`config.mk`:
```
export PLATFORM = asap7
export DESIGN_NAME = axis_dominance_tracker
export DESIGN_NICKNAME = d
export VERILOG_FILES = /design/src/rtl/axis_dominance_tracker.sv
export SDC_FILE = /design/constraint.sdc
export NUM_CORES = 1
export LEC_CHECK = 0
export ABC_AREA = 1
export BUFFER_PORTS_ARGS = -buffer_cell BUFx2_ASAP7_75t_R
export CAP_MARGIN = 40
export CELL_PAD_IN_SITES_DETAIL_PLACEMENT = 0
export CELL_PAD_IN_SITES_GLOBAL_PLACEMENT = 2
export CORE_MARGIN = 2
export CORE_UTILIZATION = 41
export CORNER = BC
export CTS_CLUSTER_DIAMETER = 50
export DETAILED_ROUTE_END_ITERATION = 8
export PLACE_DENSITY_LB_ADDON = 0.1
export SETUP_SLACK_MARGIN = 20.0
export SYNTH_ARGS = -nofsm -noshare
export SYNTH_HDL_FRONTEND = slang
export SYNTH_SLANG_ARGS = --single-unit
```
`constraint.sdc`:
```
# times in ps, capacitances in fF
create_clock -name MCLK -period 650 [get_ports MCLK]
set_clock_uncertainty 5 [all_clocks]
set_input_delay 130 -clock MCLK [delete_from_list [all_inputs] [get_ports MCLK]]
set_output_delay 130 -clock MCLK [all_outputs]
set_load 1 [all_outputs]
```
`src/rtl/axis_dominance_tracker.sv`:
```
// Purpose: picks the dominant accelerometer axis by |sample|, with hysteresis and stability filtering.
// Latency: outputs and RESCAN update NCH edges after the accept edge; RESCAN is high for exactly one cycle.
// Backpressure: TIC/COMPLETED are ignored while BUSY; the sample set is latched on accept.
module axis_dominance_tracker #(
    parameter int WIDTH  = 16,
    parameter int NCH    = 3,
    parameter int HYST   = 64,
    parameter int STABLE = 2,
    localparam int IW    = (NCH > 1) ? $clog2(NCH) : 1
) (
    input  logic                 MCLK,
    input  logic                 nRST,
    input  logic                 TIC,
    input  logic                 COMPLETED,
    input  logic [NCH*WIDTH-1:0] DATA,
    output logic                 RESCAN,
    output logic                 BUSY,
    output logic [NCH-1:0]       LED_N,
    output logic                 SIGN_N,
    output logic [IW-1:0]        DOM_IDX,
    output logic                 DOM_VALID
);

    // Stability counter only needs to reach STABLE.
    localparam int CW = (STABLE > 1) ? $clog2(STABLE + 1) : 1;

    typedef enum logic [1:0] {
        S_IDLE,
        S_SCAN,
        S_DECIDE,
        S_ACK
    } state_t;

    // Absolute value as unsigned WIDTH bits; the most negative value maps to 2^(WIDTH-1).
    function automatic logic [WIDTH-1:0] mag_of(input logic [WIDTH-1:0] x);
        return x[WIDTH-1] ? (~x + WIDTH'(1)) : x;
    endfunction

    // Extracts channel c from a packed sample set (channel 0 in the LSBs).
    function automatic logic [WIDTH-1:0] chan(input logic [NCH*WIDTH-1:0] d, input logic [IW-1:0] c);
        return d[c*WIDTH +: WIDTH];
    endfunction

    state_t               state_q,     state_d;
    logic [NCH*WIDTH-1:0] data_q,      data_d;
    logic [IW-1:0]        idx_q,       idx_d;
    logic [IW-1:0]        best_q,      best_d;
    logic [WIDTH-1:0]     bestmag_q,   bestmag_d;
    logic [IW-1:0]        pend_q,      pend_d;
    logic [CW-1:0]        cnt_q,       cnt_d;
    logic [IW-1:0]        dom_idx_q,   dom_idx_d;
    logic                 dom_valid_q, dom_valid_d;
    logic [NCH-1:0]       led_n_q,     led_n_d;
    logic                 sign_n_q,    sign_n_d;
    logic                 rescan_q,    rescan_d;
    logic                 busy_q,      busy_d;

    logic [WIDTH-1:0]     scan_mag;
    logic [WIDTH-1:0]     dom_mag;
    logic [WIDTH:0]       dom_thresh;
    logic [IW-1:0]        win;
    logic [WIDTH-1:0]     dom_smp;

    assign scan_mag   = mag_of(chan(data_q, idx_q));
    assign dom_mag    = mag_of(chan(data_q, dom_idx_q));
    // One extra bit so the hysteresis threshold can never wrap.
    assign dom_thresh = {1'b0, dom_mag} + (WIDTH+1)'(HYST);

    // Next-state and datapath updates for the scan/decide sequencer.
    always_comb begin
        state_d     = state_q;
        data_d      = data_q;
        idx_d       = idx_q;
        best_d      = best_q;
        bestmag_d   = bestmag_q;
        pend_d      = pend_q;
        cnt_d       = cnt_q;
        dom_idx_d   = dom_idx_q;
        dom_valid_d = dom_valid_q;
        led_n_d     = led_n_q;
        sign_n_d    = sign_n_q;
        rescan_d    = rescan_q;
        busy_d      = busy_q;
        win         = best_q;
        dom_smp     = '0;

        case (state_q)
            S_IDLE: begin
                if (TIC && COMPLETED) begin
                    // Channel 0 seeds the running maximum; the scan starts at channel 1.
                    data_d    = DATA;
                    best_d    = '0;
                    bestmag_d = mag_of(DATA[WIDTH-1:0]);
                    idx_d     = IW'(1);
                    busy_d    = 1'b1;
                    state_d   = (NCH > 1) ? S_SCAN : S_DECIDE;
                end
            end

            S_SCAN: begin
                // Strict compare keeps the lowest index on ties.
                if (scan_mag > bestmag_q) begin
                    best_d    = idx_q;
                    bestmag_d = scan_mag;
                end
                if (idx_q == IW'(NCH - 1)) begin
                    state_d = S_DECIDE;
                end else begin
                    idx_d = idx_q + IW'(1);
                end
            end

            S_DECIDE: begin
                // A challenger must beat the committed channel by more than HYST.
                if (dom_valid_q && (best_q != dom_idx_q) && ({1'b0, bestmag_q} <= dom_thresh)) begin
                    win = dom_idx_q;
                end

                if (dom_valid_q && (win == dom_idx_q)) begin
                    cnt_d = '0;
                end else if (win == pend_q) begin
                    cnt_d = (cnt_q == CW'(STABLE)) ? cnt_q : cnt_q + CW'(1);
                end else begin
                    pend_d = win;
                    cnt_d  = CW'(1);
                end

                if (cnt_d == CW'(STABLE)) begin
                    dom_idx_d   = win;
                    dom_valid_d = 1'b1;
                    cnt_d       = '0;
                end

                // Display reflects the post-decision committed channel.
                dom_smp = chan(data_q, dom_idx_d);
                if (dom_valid_d) begin
                    led_n_d  = ~(NCH'(1) << dom_idx_d);
                    sign_n_d = ~dom_smp[WIDTH-1];
                end else begin
                    led_n_d  = '1;
                end

                rescan_d = 1'b1;
                state_d  = S_ACK;
            end

            S_ACK: begin
                rescan_d = 1'b0;
                busy_d   = 1'b0;
                state_d  = S_IDLE;
            end

            default: begin
                state_d = S_IDLE;
            end
        endcase
    end

    // State and datapath registers; asynchronous reset aborts any scan in flight.
    always_ff @(posedge MCLK or negedge nRST) begin
        if (!nRST) begin
            state_q     <= S_IDLE;
            data_q      <= '0;
            idx_q       <= '0;
            best_q      <= '0;
            bestmag_q   <= '0;
            pend_q      <= '0;
            cnt_q       <= '0;
            dom_idx_q   <= '0;
            dom_valid_q <= 1'b0;
            led_n_q     <= '1;
            sign_n_q    <= 1'b1;
            rescan_q    <= 1'b0;
            busy_q      <= 1'b0;
        end else begin
            state_q     <= state_d;
            data_q      <= data_d;
            idx_q       <= idx_d;
            best_q      <= best_d;
            bestmag_q   <= bestmag_d;
            pend_q      <= pend_d;
            cnt_q       <= cnt_d;
            dom_idx_q   <= dom_idx_d;
            dom_valid_q <= dom_valid_d;
            led_n_q     <= led_n_d;
            sign_n_q    <= sign_n_d;
            rescan_q    <= rescan_d;
            busy_q      <= busy_d;
        end
    end

    assign RESCAN    = rescan_q;
    assign BUSY      = busy_q;
    assign LED_N     = led_n_q;
    assign SIGN_N    = sign_n_q;
    assign DOM_IDX   = dom_idx_q;
    assign DOM_VALID = dom_valid_q;

endmodule

```
==> results.toml, run 1 <==
[routing]
wl_m2_um = 1170
m3RoutedLength_um = 1140
wl_per_cell_um = 2.17
ant_nets = 0
vias = 7757
drtPass1Iterations = 4
wirelength_um = 2520
drtIter0Drc = 160
viasPerCell = 6.68
m4_length_um = 156
drc_errors = 0

[yosys]
yosysSeqAreaShare_pct = 27.6
syn-mean-instance-area_um2 = 0.125
async_reset_ff_share_pct = 100
netlist.top_cell.by_area = "DFFASRHQNx1"
synth_area_um2 = 112
ys.flop_type = "DFFASRHQNx1"
synth_top_area_share_pct = 27.6
synth_seq_cells = 82
ys.warnings.count = 1
synth.distinct_cells = 40
synth_area_leaders = "DFFASRHQNx1 (28%), NOR2x1 (10%), NAND2x1 (8.7%), OAI21x1 (7.7%), AO21x1 (7.5%)"
synthCells = 903

[floorplanning]
die_area_um2 = 423
io_pins = 61
fp.dieW_um = 20.6
core_area_um2 = 267
initial_core_util_pct = 42.1
die_height_um = 20.6
num_rows = 60

[critical_path]
r2r_cells = 25
cp.arrival_ps = 604
path_class = "register to register"
cp-end-kind = "register"
path_max_fanout = 20
critPathRequiredTime_ps = 681
crit_path_start_kind = "register"
r2r_slack_ps = 77
r2r_end = "LED_N[0]$_DFFE_PN1P_"
regToRegStartpoint = "DOM_IDX[1]$_DFFE_PN0P_"

[sta]
hold_ws_ps = 35.8
hold_viol = 0
slew_violations = 0
fin_crit_sh_pct = 88.2
max_clock_freq_mhz = 1740
tns_ps = 0
min_period_ps = 573
setup_viol = 0
rsz0062_at_grt = "false"
slew_headroom_pct = 53.2
worst_pin_slew_ps = 150

[worst_hold_path]
hold_class = "register to register"
hold_depth = 1
min_to = "LED_N[0]$_DFFE_PN1P_"
worstHoldStart = "LED_N[0]$_DFFE_PN1P_"

[grt]
grt.overflow.total = 0
grt_pass1_wl_um = 3880
track_usage_pct = 7.14
grt_pass1_vias = 6945
grt_max_degree = 50

[cts]
clk_path_buf_depth = 2
cts_hold_buf = 0
cts_max_level = 3
clkSinkCount = 82
cts_resized = 0
cts_buffers = 9
path_clk_slew_ps = 21
root_buffer = "BUFx4"
cts_tree = "built"
clk_latency_ps = 51
cts_setup_buffers = 0

[final_layout]
fillCellCount = 1542
fin_nets = 1088
area_growth_pct = 10.6
seq_area_um2 = 31.1
multi_input_area_um2 = 72.4
drive_above_1_share_pct = 23.1
antenna_cells = 0

[run_status]
outcome = "finished, final reports clean"

[placed_design]
io_buffers = 60
gp_congestion = 0.571
dp_hpwl_um = 2020

[job]
maxCapViolCount = 0
## synthesized netlist by cell type (2+ instances only)
cell type	count
NOR2x1	132
INVx1	115
NAND2x1	112
AO21x1	97
DFFASRHQNx1	82
OAI21x1	74
XOR2x2	46
AOI21x1	38
OA21x2	30
BUFx2	25
NAND3x1	25
AND2x2	17
NOR3x1	10
OA22x2	9
XNOR2x2	9
NOR2x2	8
AND3x1	7
AO32x1	7
NAND2x2	7
INVx2	5
MAJx2	5
NAND3x2	5
OAI22x1	5
OR4x1	5
BUFx12f	4
AO22x1	3
AOI22x1	3
BUFx3	3
OR5x1	3
INVx4	2
## critical path, stage by stage, from the launching register on
cell and delay, ps:
DFFASRHQNx1 70, INVx5 25, NAND2x2 30, NOR2x1 15, AOI21x1 29, NAND3x2 16, OAI21x1 17, XOR2x2 29
NOR2x1 15, NAND3x2 25, NOR2x2 19, OAI21x1 14, NAND2x1 14, INVx2 8, NOR2x1 12, NAND3x1 16
NOR2x2 13, AOI21x1 28, NOR3x1 22, NOR2x1 21, AOI21x1 11, NAND3x1 25, OAI21x1 12, NAND2x1 19
NOR2x1 17, AOI22x1 14
## metal layers
metal / vias up / global-route usage, % / share of wire [%]
M1: 3112 / - / -
M2: 4327 / 18.6 / 47
M3: 278 / 13.1 / 45
M4: 40 / 1.83 / 6.2
M5: 0 / 1.33 / 2.0
M6: 0 / 0 / 0
M7: - / 0 / 0
## through the flow
stage	cells	area, um^2	utilization [%]	setup WS, ps
final	1161	124	46.6	76.9
after global placement	1140	121	45.5	55.1
after detailed placement	1141	122	45.6	49.0
after CTS	1157	124	46.5	45.9
after floorplan	984	116	-	154
after global routing	1161	124	46.6	48.4
## area by class of cell
class	count	share of cell area, %
well taps	120	2.81
flip-flops and latches	82	25.0
tie cells	82	2.88
clock inverters	5	0.751
inverters	123	4.50
multi-input cells	663	58.2
clock buffers	11	1.07
repair buffers	75	4.76
## cell families after synthesis
kind of cell	synth area share, %
AOI/OAI and AO/OA	25.7
DFF	27.6
buffers and inverters	8.00
adders and majority gates	0.584
xor gates and xnor gates	7.84
other	0.0389
and+or+nand+nor	30.2
## how the worst max path moves through the flow
| stage | startpoint | end | slack, ps | cells after the start |
|---|---|---|---|---|
| 3_3_place_gp | DOM_IDX[1]$_DFFE_PN0P_ | LED_N[0]$_DFFE_PN1P_ | 55 | 23 |
| 6_report | DOM_IDX[1]$_DFFE_PN0P_ | LED_N[0]$_DFFE_PN1P_ | 77 | 25 |
| 3_5_place_dp | DOM_IDX[1]$_DFFE_PN0P_ | LED_N[0]$_DFFE_PN1P_ | 49 | 23 |
| 5_1_grt | DOM_IDX[1]$_DFFE_PN0P_ | LED_N[0]$_DFFE_PN1P_ | 48 | 25 |
| 2_1_floorplan | DOM_IDX[1]$_DFFE_PN0P_ | LED_N[0]$_DFFE_PN1P_ | 154 | 27 |
| 4_1_cts | DOM_IDX[1]$_DFFE_PN0P_ | LED_N[0]$_DFFE_PN1P_ | 46 | 23 |
## cell usage in the layout (no fill, tap or decap), types with 17 or more instances in the layout
master and instances:
NOR2x1 131, XOR2x2 46, AOI21x1 38, NAND3x1 25, BUFx2 60, NAND2x1 112
TIEHIx1 82, AND2x2 17, OAI21x1 74, INVx1 115, OA21x2 30, AO21x1 97
DFFASRHQNx1 82
## sequential cells by signal, summed over array words and instances (netlist names)
signal and cells:
bestmag_q 16, pend_q 2, data_q 48, BUSY 1, idx_q 2, state_q 2
RESCAN 1, cnt_q 1, DOM_IDX 2, best_q 2, SIGN_N 1, DOM_VALID 1
LED_N 3
Power of run 1 is left out: the tool's default activity adds up to more than one toggle a clock period on the data nets, which glitch-free logic cannot reach.
==> inputs of run 2 (changes only) <==
--- a/config.mk
+++ b/config.mk
@@ -15,7 +15,7 @@
 export CORNER = BC
 export CTS_CLUSTER_DIAMETER = 50
 export DETAILED_ROUTE_END_ITERATION = 8
-export PLACE_DENSITY_LB_ADDON = 0.1
+export PLACE_DENSITY = 0.84
 export SETUP_SLACK_MARGIN = 20.0
 export SYNTH_ARGS = -nofsm -noshare
 export SYNTH_HDL_FRONTEND = slang
==> results.toml, run 2 (synthesized netlist as in run 1, its figures left out) <==
[run_status]
outcome = "finished, final reports clean"

[final_layout]
largest_reg_flops = 48
antenna_cells = 0
seq_area_um2 = 31.1
multi_input_area_um2 = 72.4
area_growth_pct = 10.0
final_cell_mix = "NOR2x1 (131), INVx1 (115), NAND2x1 (112)"
drive_above_1_share_pct = 22.5
fillCellCount = 1492
layout_commonest_cell = "NOR2x1"
largest_register = "data_q"
fin_nets = 1082

[grt]
track_usage_pct = 6.98
grt_use_m4_pct = 1.89
use_m3_pct = 13.2
grt.overflow.total = 0
grt_pass1_wl_um = 3830
use_m2_pct = 17.6
busiest_layer = "M2"
grt_pass1_vias = 7030
grt_max_degree = 98

[job]
maxCapViolCount = 0

[cts]
clk_path_buf_depth = 2
root_buffer = "BUFx4"
clkSinkCount = 82
path_clk_slew_ps = 23
cts_hold_buf = 0
cts_resized = 0
clk_latency_ps = 50
cts_max_level = 3
cts_tree = "built"
cts_buffers = 9
cts_setup_buffers = 0

[sta]
fin_crit_sh_pct = 91.8
slew_violations = 0
tns_ps = 0
slew_headroom_pct = 40.3
min_period_ps = 597
hold_viol = 0
worst_pin_slew_ps = 191
rsz0062_at_grt = "false"
max_clock_freq_mhz = 1680
setup_viol = 0

[critical_path]
cp-end-kind = "register"
cp_cell_sequence = "BUFx3, NAND2x2, OAI22x1, INVx1, AOI21x1, XOR2x2, NAND3x2, NOR2x2, OAI21x1, NAND2x1, INVx2, NOR2x1, NAND3x1, NOR2x2, AOI21x1, NOR3x1, NOR2x1, AOI21x1, NAND3x1, OAI21x1, NAND2x1, NOR2x1, AOI22x1"
path_class = "register to register"
slowest_delay_ps = 58
crit_path_start_kind = "register"
cp_slowest_cell = "OAI22x1"
path_max_fanout = 24
cp.arrival_ps = 631
critPathRequiredTime_ps = 684

[worst_hold_path]
hold_class = "register to register"

[floorplanning]
die_height_um = 20.6
io_pins = 61
die_area_um2 = 423
initial_core_util_pct = 42.1
num_rows = 60
fp.dieW_um = 20.6
core_area_um2 = 267

[routing]
viasPerCell = 6.78
drtPass1Iterations = 3
wl_per_cell_um = 2.14
drc_errors = 0
drtIter0Drc = 219
vias = 7820
wirelength_um = 2470
ant_nets = 0

[placed_design]
io_buffers = 60
gp_congestion = 0.572
dp_hpwl_um = 1970
run 2: metal layers:
layer	part of all wire, %	routed length (um)	vias to the layer above
M1	-	-	3099
M2	45	1110	4374
M3	46	1140	303
M4	7.0	173	44
M5	1.9	47	0
M6	0	0	0
M7	0	0	-
run 2: area by class of cell:
| type | instances | share of cell area [%] |
|---|---|---|
| tie | 82 | 2.90 |
| tap | 120 | 2.83 |
| clock buffer | 11 | 1.12 |
| inverter | 123 | 4.53 |
| sequential | 82 | 25.1 |
| timing repair buffer | 69 | 4.50 |
| clock inverter | 4 | 0.472 |
| multi-input combinational | 663 | 58.5 |
run 2: critical path, delay by kind of cell (launching register included):
kind / cells / cell delay, ps
compound gates: 7 / 158
xor+xnor: 1 / 31
simple gates: 12 / 225
buf+inv: 3 / 86
flops: 1 / 53
run 2: stage by stage:
step	cells	instance area, um^2	hold WS [ps]	util (%)	setup WS, ps
after global placement	1137	121	35.1	45.4	67.5
after global routing	1154	124	37.2	46.4	31.1
after CTS	1154	124	35.7	46.4	59.9
after detailed placement	1139	122	35.3	45.6	62.1
final	1154	124	35.7	46.4	53.4
after floorplan	984	116	33.4	-	154
run 2: worst paths after layout:
kind | slack (ps) | depth (start not counted) | end | startpoint
setup / recovery | 53 | 23 | LED_N[0]$_DFFE_PN1P_ | DOM_IDX[0]$_DFFE_PN0P_
hold / removal | 36 | 1 | LED_N[1]$_DFFE_PN1P_ | LED_N[1]$_DFFE_PN1P_
setup reg to reg | 53 | 23 | LED_N[0]$_DFFE_PN1P_ | DOM_IDX[0]$_DFFE_PN0P_
hold reg to reg | 36 | 1 | LED_N[1]$_DFFE_PN1P_ | LED_N[1]$_DFFE_PN1P_
max in group asynchronous | 452 | 3 | data_q[43]$_DFFE_PN0P_ | nRST
min in group asynchronous | 82 | 1 | bestmag_q[0]$_DFFE_PN0P_ | nRST
Power of run 2 is left out for the same reason.
==> inputs of run 3 (changes only) <==
--- a/config.mk
+++ b/config.mk
@@ -10,13 +10,14 @@
 export CAP_MARGIN = 40
 export CELL_PAD_IN_SITES_DETAIL_PLACEMENT = 0
 export CELL_PAD_IN_SITES_GLOBAL_PLACEMENT = 2
-export CORE_MARGIN = 2
+export CORE_MARGIN = 1.5
 export CORE_UTILIZATION = 41
 export CORNER = BC
 export CTS_CLUSTER_DIAMETER = 50
 export DETAILED_ROUTE_END_ITERATION = 8
 export PLACE_DENSITY = 0.84
 export SETUP_SLACK_MARGIN = 20.0
+export SKIP_LAST_GASP = 1
 export SYNTH_ARGS = -nofsm -noshare
 export SYNTH_HDL_FRONTEND = slang
 export SYNTH_SLANG_ARGS = --single-unit
==> constraint.sdc (replaced) <==
# times in ps, capacitances in fF
create_clock -name MCLK -period 650 [get_ports MCLK]
set_clock_uncertainty 5 [all_clocks]
set_input_delay 162.5 -clock MCLK [delete_from_list [all_inputs] [get_ports MCLK]]
set_output_delay 162.5 -clock MCLK [all_outputs]
set_load 1 [all_outputs]
==> results.toml, run 3 (synthesized netlist as in run 1, its figures left out) <==
[floorplanning]
initial_core_util_pct = 42.0
num_rows = 60
die_height_um = 19.6
fp.dieW_um = 19.6
die_area_um2 = 383
io_pins = 61
core_area_um2 = 268

[cts]
cts_tree = "built"
cts_max_level = 3
clk_latency_ps = 52
path_clk_slew_ps = 24
clk_path_buf_depth = 2
root_buffer = "BUFx4"
cts_resized = 0
cts_buffers = 9
clkSinkCount = 82

[sta]
setup_viol = 0
fin_crit_sh_pct = 88.9
fin_ws_ps = 72.0
rsz0062_at_grt = "false"
hold_viol = 0
max_clock_freq_mhz = 1730
worst_pin_slew_ps = 150
slew_headroom_pct = 53.1
tns_ps = 0
min_period_ps = 578
slew_violations = 0

[routing]
viasPerCell = 6.78
drtPass1Iterations = 3
drc_errors = 0
wl_m2_um = 1120
m3RoutedLength_um = 1130
drtIter0Drc = 206
wl_per_cell_um = 2.10
vias = 7859
wirelength_um = 2440
ant_nets = 0
m4_length_um = 140

[critical_path]
path_max_fanout = 20
cp-end-kind = "register"
cp.arrival_ps = 614
cp_slowest_cell = "DFFASRHQNx1"
slowest_delay_ps = 79
crit_path_start_kind = "register"
critPathRequiredTime_ps = 686
path_class = "register to register"
crit_top_cell = "NOR2x1"

[placed_design]
dp_hpwl_um = 1940
placed_area_um2 = 122
place_ws_ps = 40.9
io_buffers = 60
gp_congestion = 0.564

[run_status]
outcome = "finished, final reports clean"

[worst_hold_path]
hold_class = "register to register"

[grt]
grt_max_degree = 50
grt_pass1_vias = 7092
grt.overflow.total = 0
grt_pass1_wl_um = 3810
track_usage_pct = 7.71

[job]
maxCapViolCount = 0

[final_layout]
largest_register = "data_q"
final_area_um2 = 124
antenna_cells = 0
final_cell_mix = "NOR2x1 (131), INVx1 (115), NAND2x1 (112)"
area_growth_pct = 10.4
layout_commonest_cell = "NOR2x1"
utilization_pct = 46.4
fin_nets = 1087
drive_above_1_share_pct = 23.0
largest_reg_flops = 48
==> run 3: path summary, 6_finish.rpt <==
check / start / endpoint / slack [ps] / cells past startpoint
min in group asynchronous: nRST / RESCAN$_DFFE_PN0P_ / 126 / 1
max in group asynchronous: nRST / data_q[6]$_DFFE_PN0P_ / 413 / 2
setup reg to reg: DOM_IDX[1]$_DFFE_PN0P_ / LED_N[0]$_DFFE_PN1P_ / 72 / 25
setup / recovery: DOM_IDX[1]$_DFFE_PN0P_ / LED_N[0]$_DFFE_PN1P_ / 72 / 25
hold / removal: LED_N[1]$_DFFE_PN1P_ / LED_N[1]$_DFFE_PN1P_ / 36 / 1
hold reg to reg: LED_N[1]$_DFFE_PN1P_ / LED_N[1]$_DFFE_PN1P_ / 36 / 1
==> run 3: area by class of cell <==
type,count,area (um^2)
clock buffers,10,0.991
clock inverters,6,1.01
fillers,1506,144
inverters,123,5.60
multi-input cells,663,72.4
flip-flops and latches,82,31.1
well taps,120,3.50
tie cells,82,3.59
repair buffers,74,5.95
==> run 3: layer usage <==
metal / global-route usage [%] / part of all wire [%]
M2: 20.0 / 46
M3: 14.7 / 47
M4: 1.68 / 5.7
M5: 1.27 / 1.7
M6: 0 / 0
M7: 0 / 0
==> run 3: timing repair <==
item,CTS,global route
setup buffers,0,4
endpoints found under the setup margin,0,5
hold buffers,0,0
==> run 3: metrics by stage <==
step | hold WS [ps] | cells
after floorplan | 33.4 | 984
after global placement | 35.2 | 1138
after detailed placement | 34.9 | 1139
after CTS | 35.4 | 1155
after global routing | 36.5 | 1160
final | 36.1 | 1160
==> run 3: critical path, delay by kind of cell (launching register included) <==
family,cells,cell delay [ps]
flip-flops,1,79
XOR/XNOR,1,30
AND/OR/NAND/NOR,15,278
buffers and inverters,2,38
AO/OA/AOI/OAI,7,125
Power of run 3 is left out for the same reason.
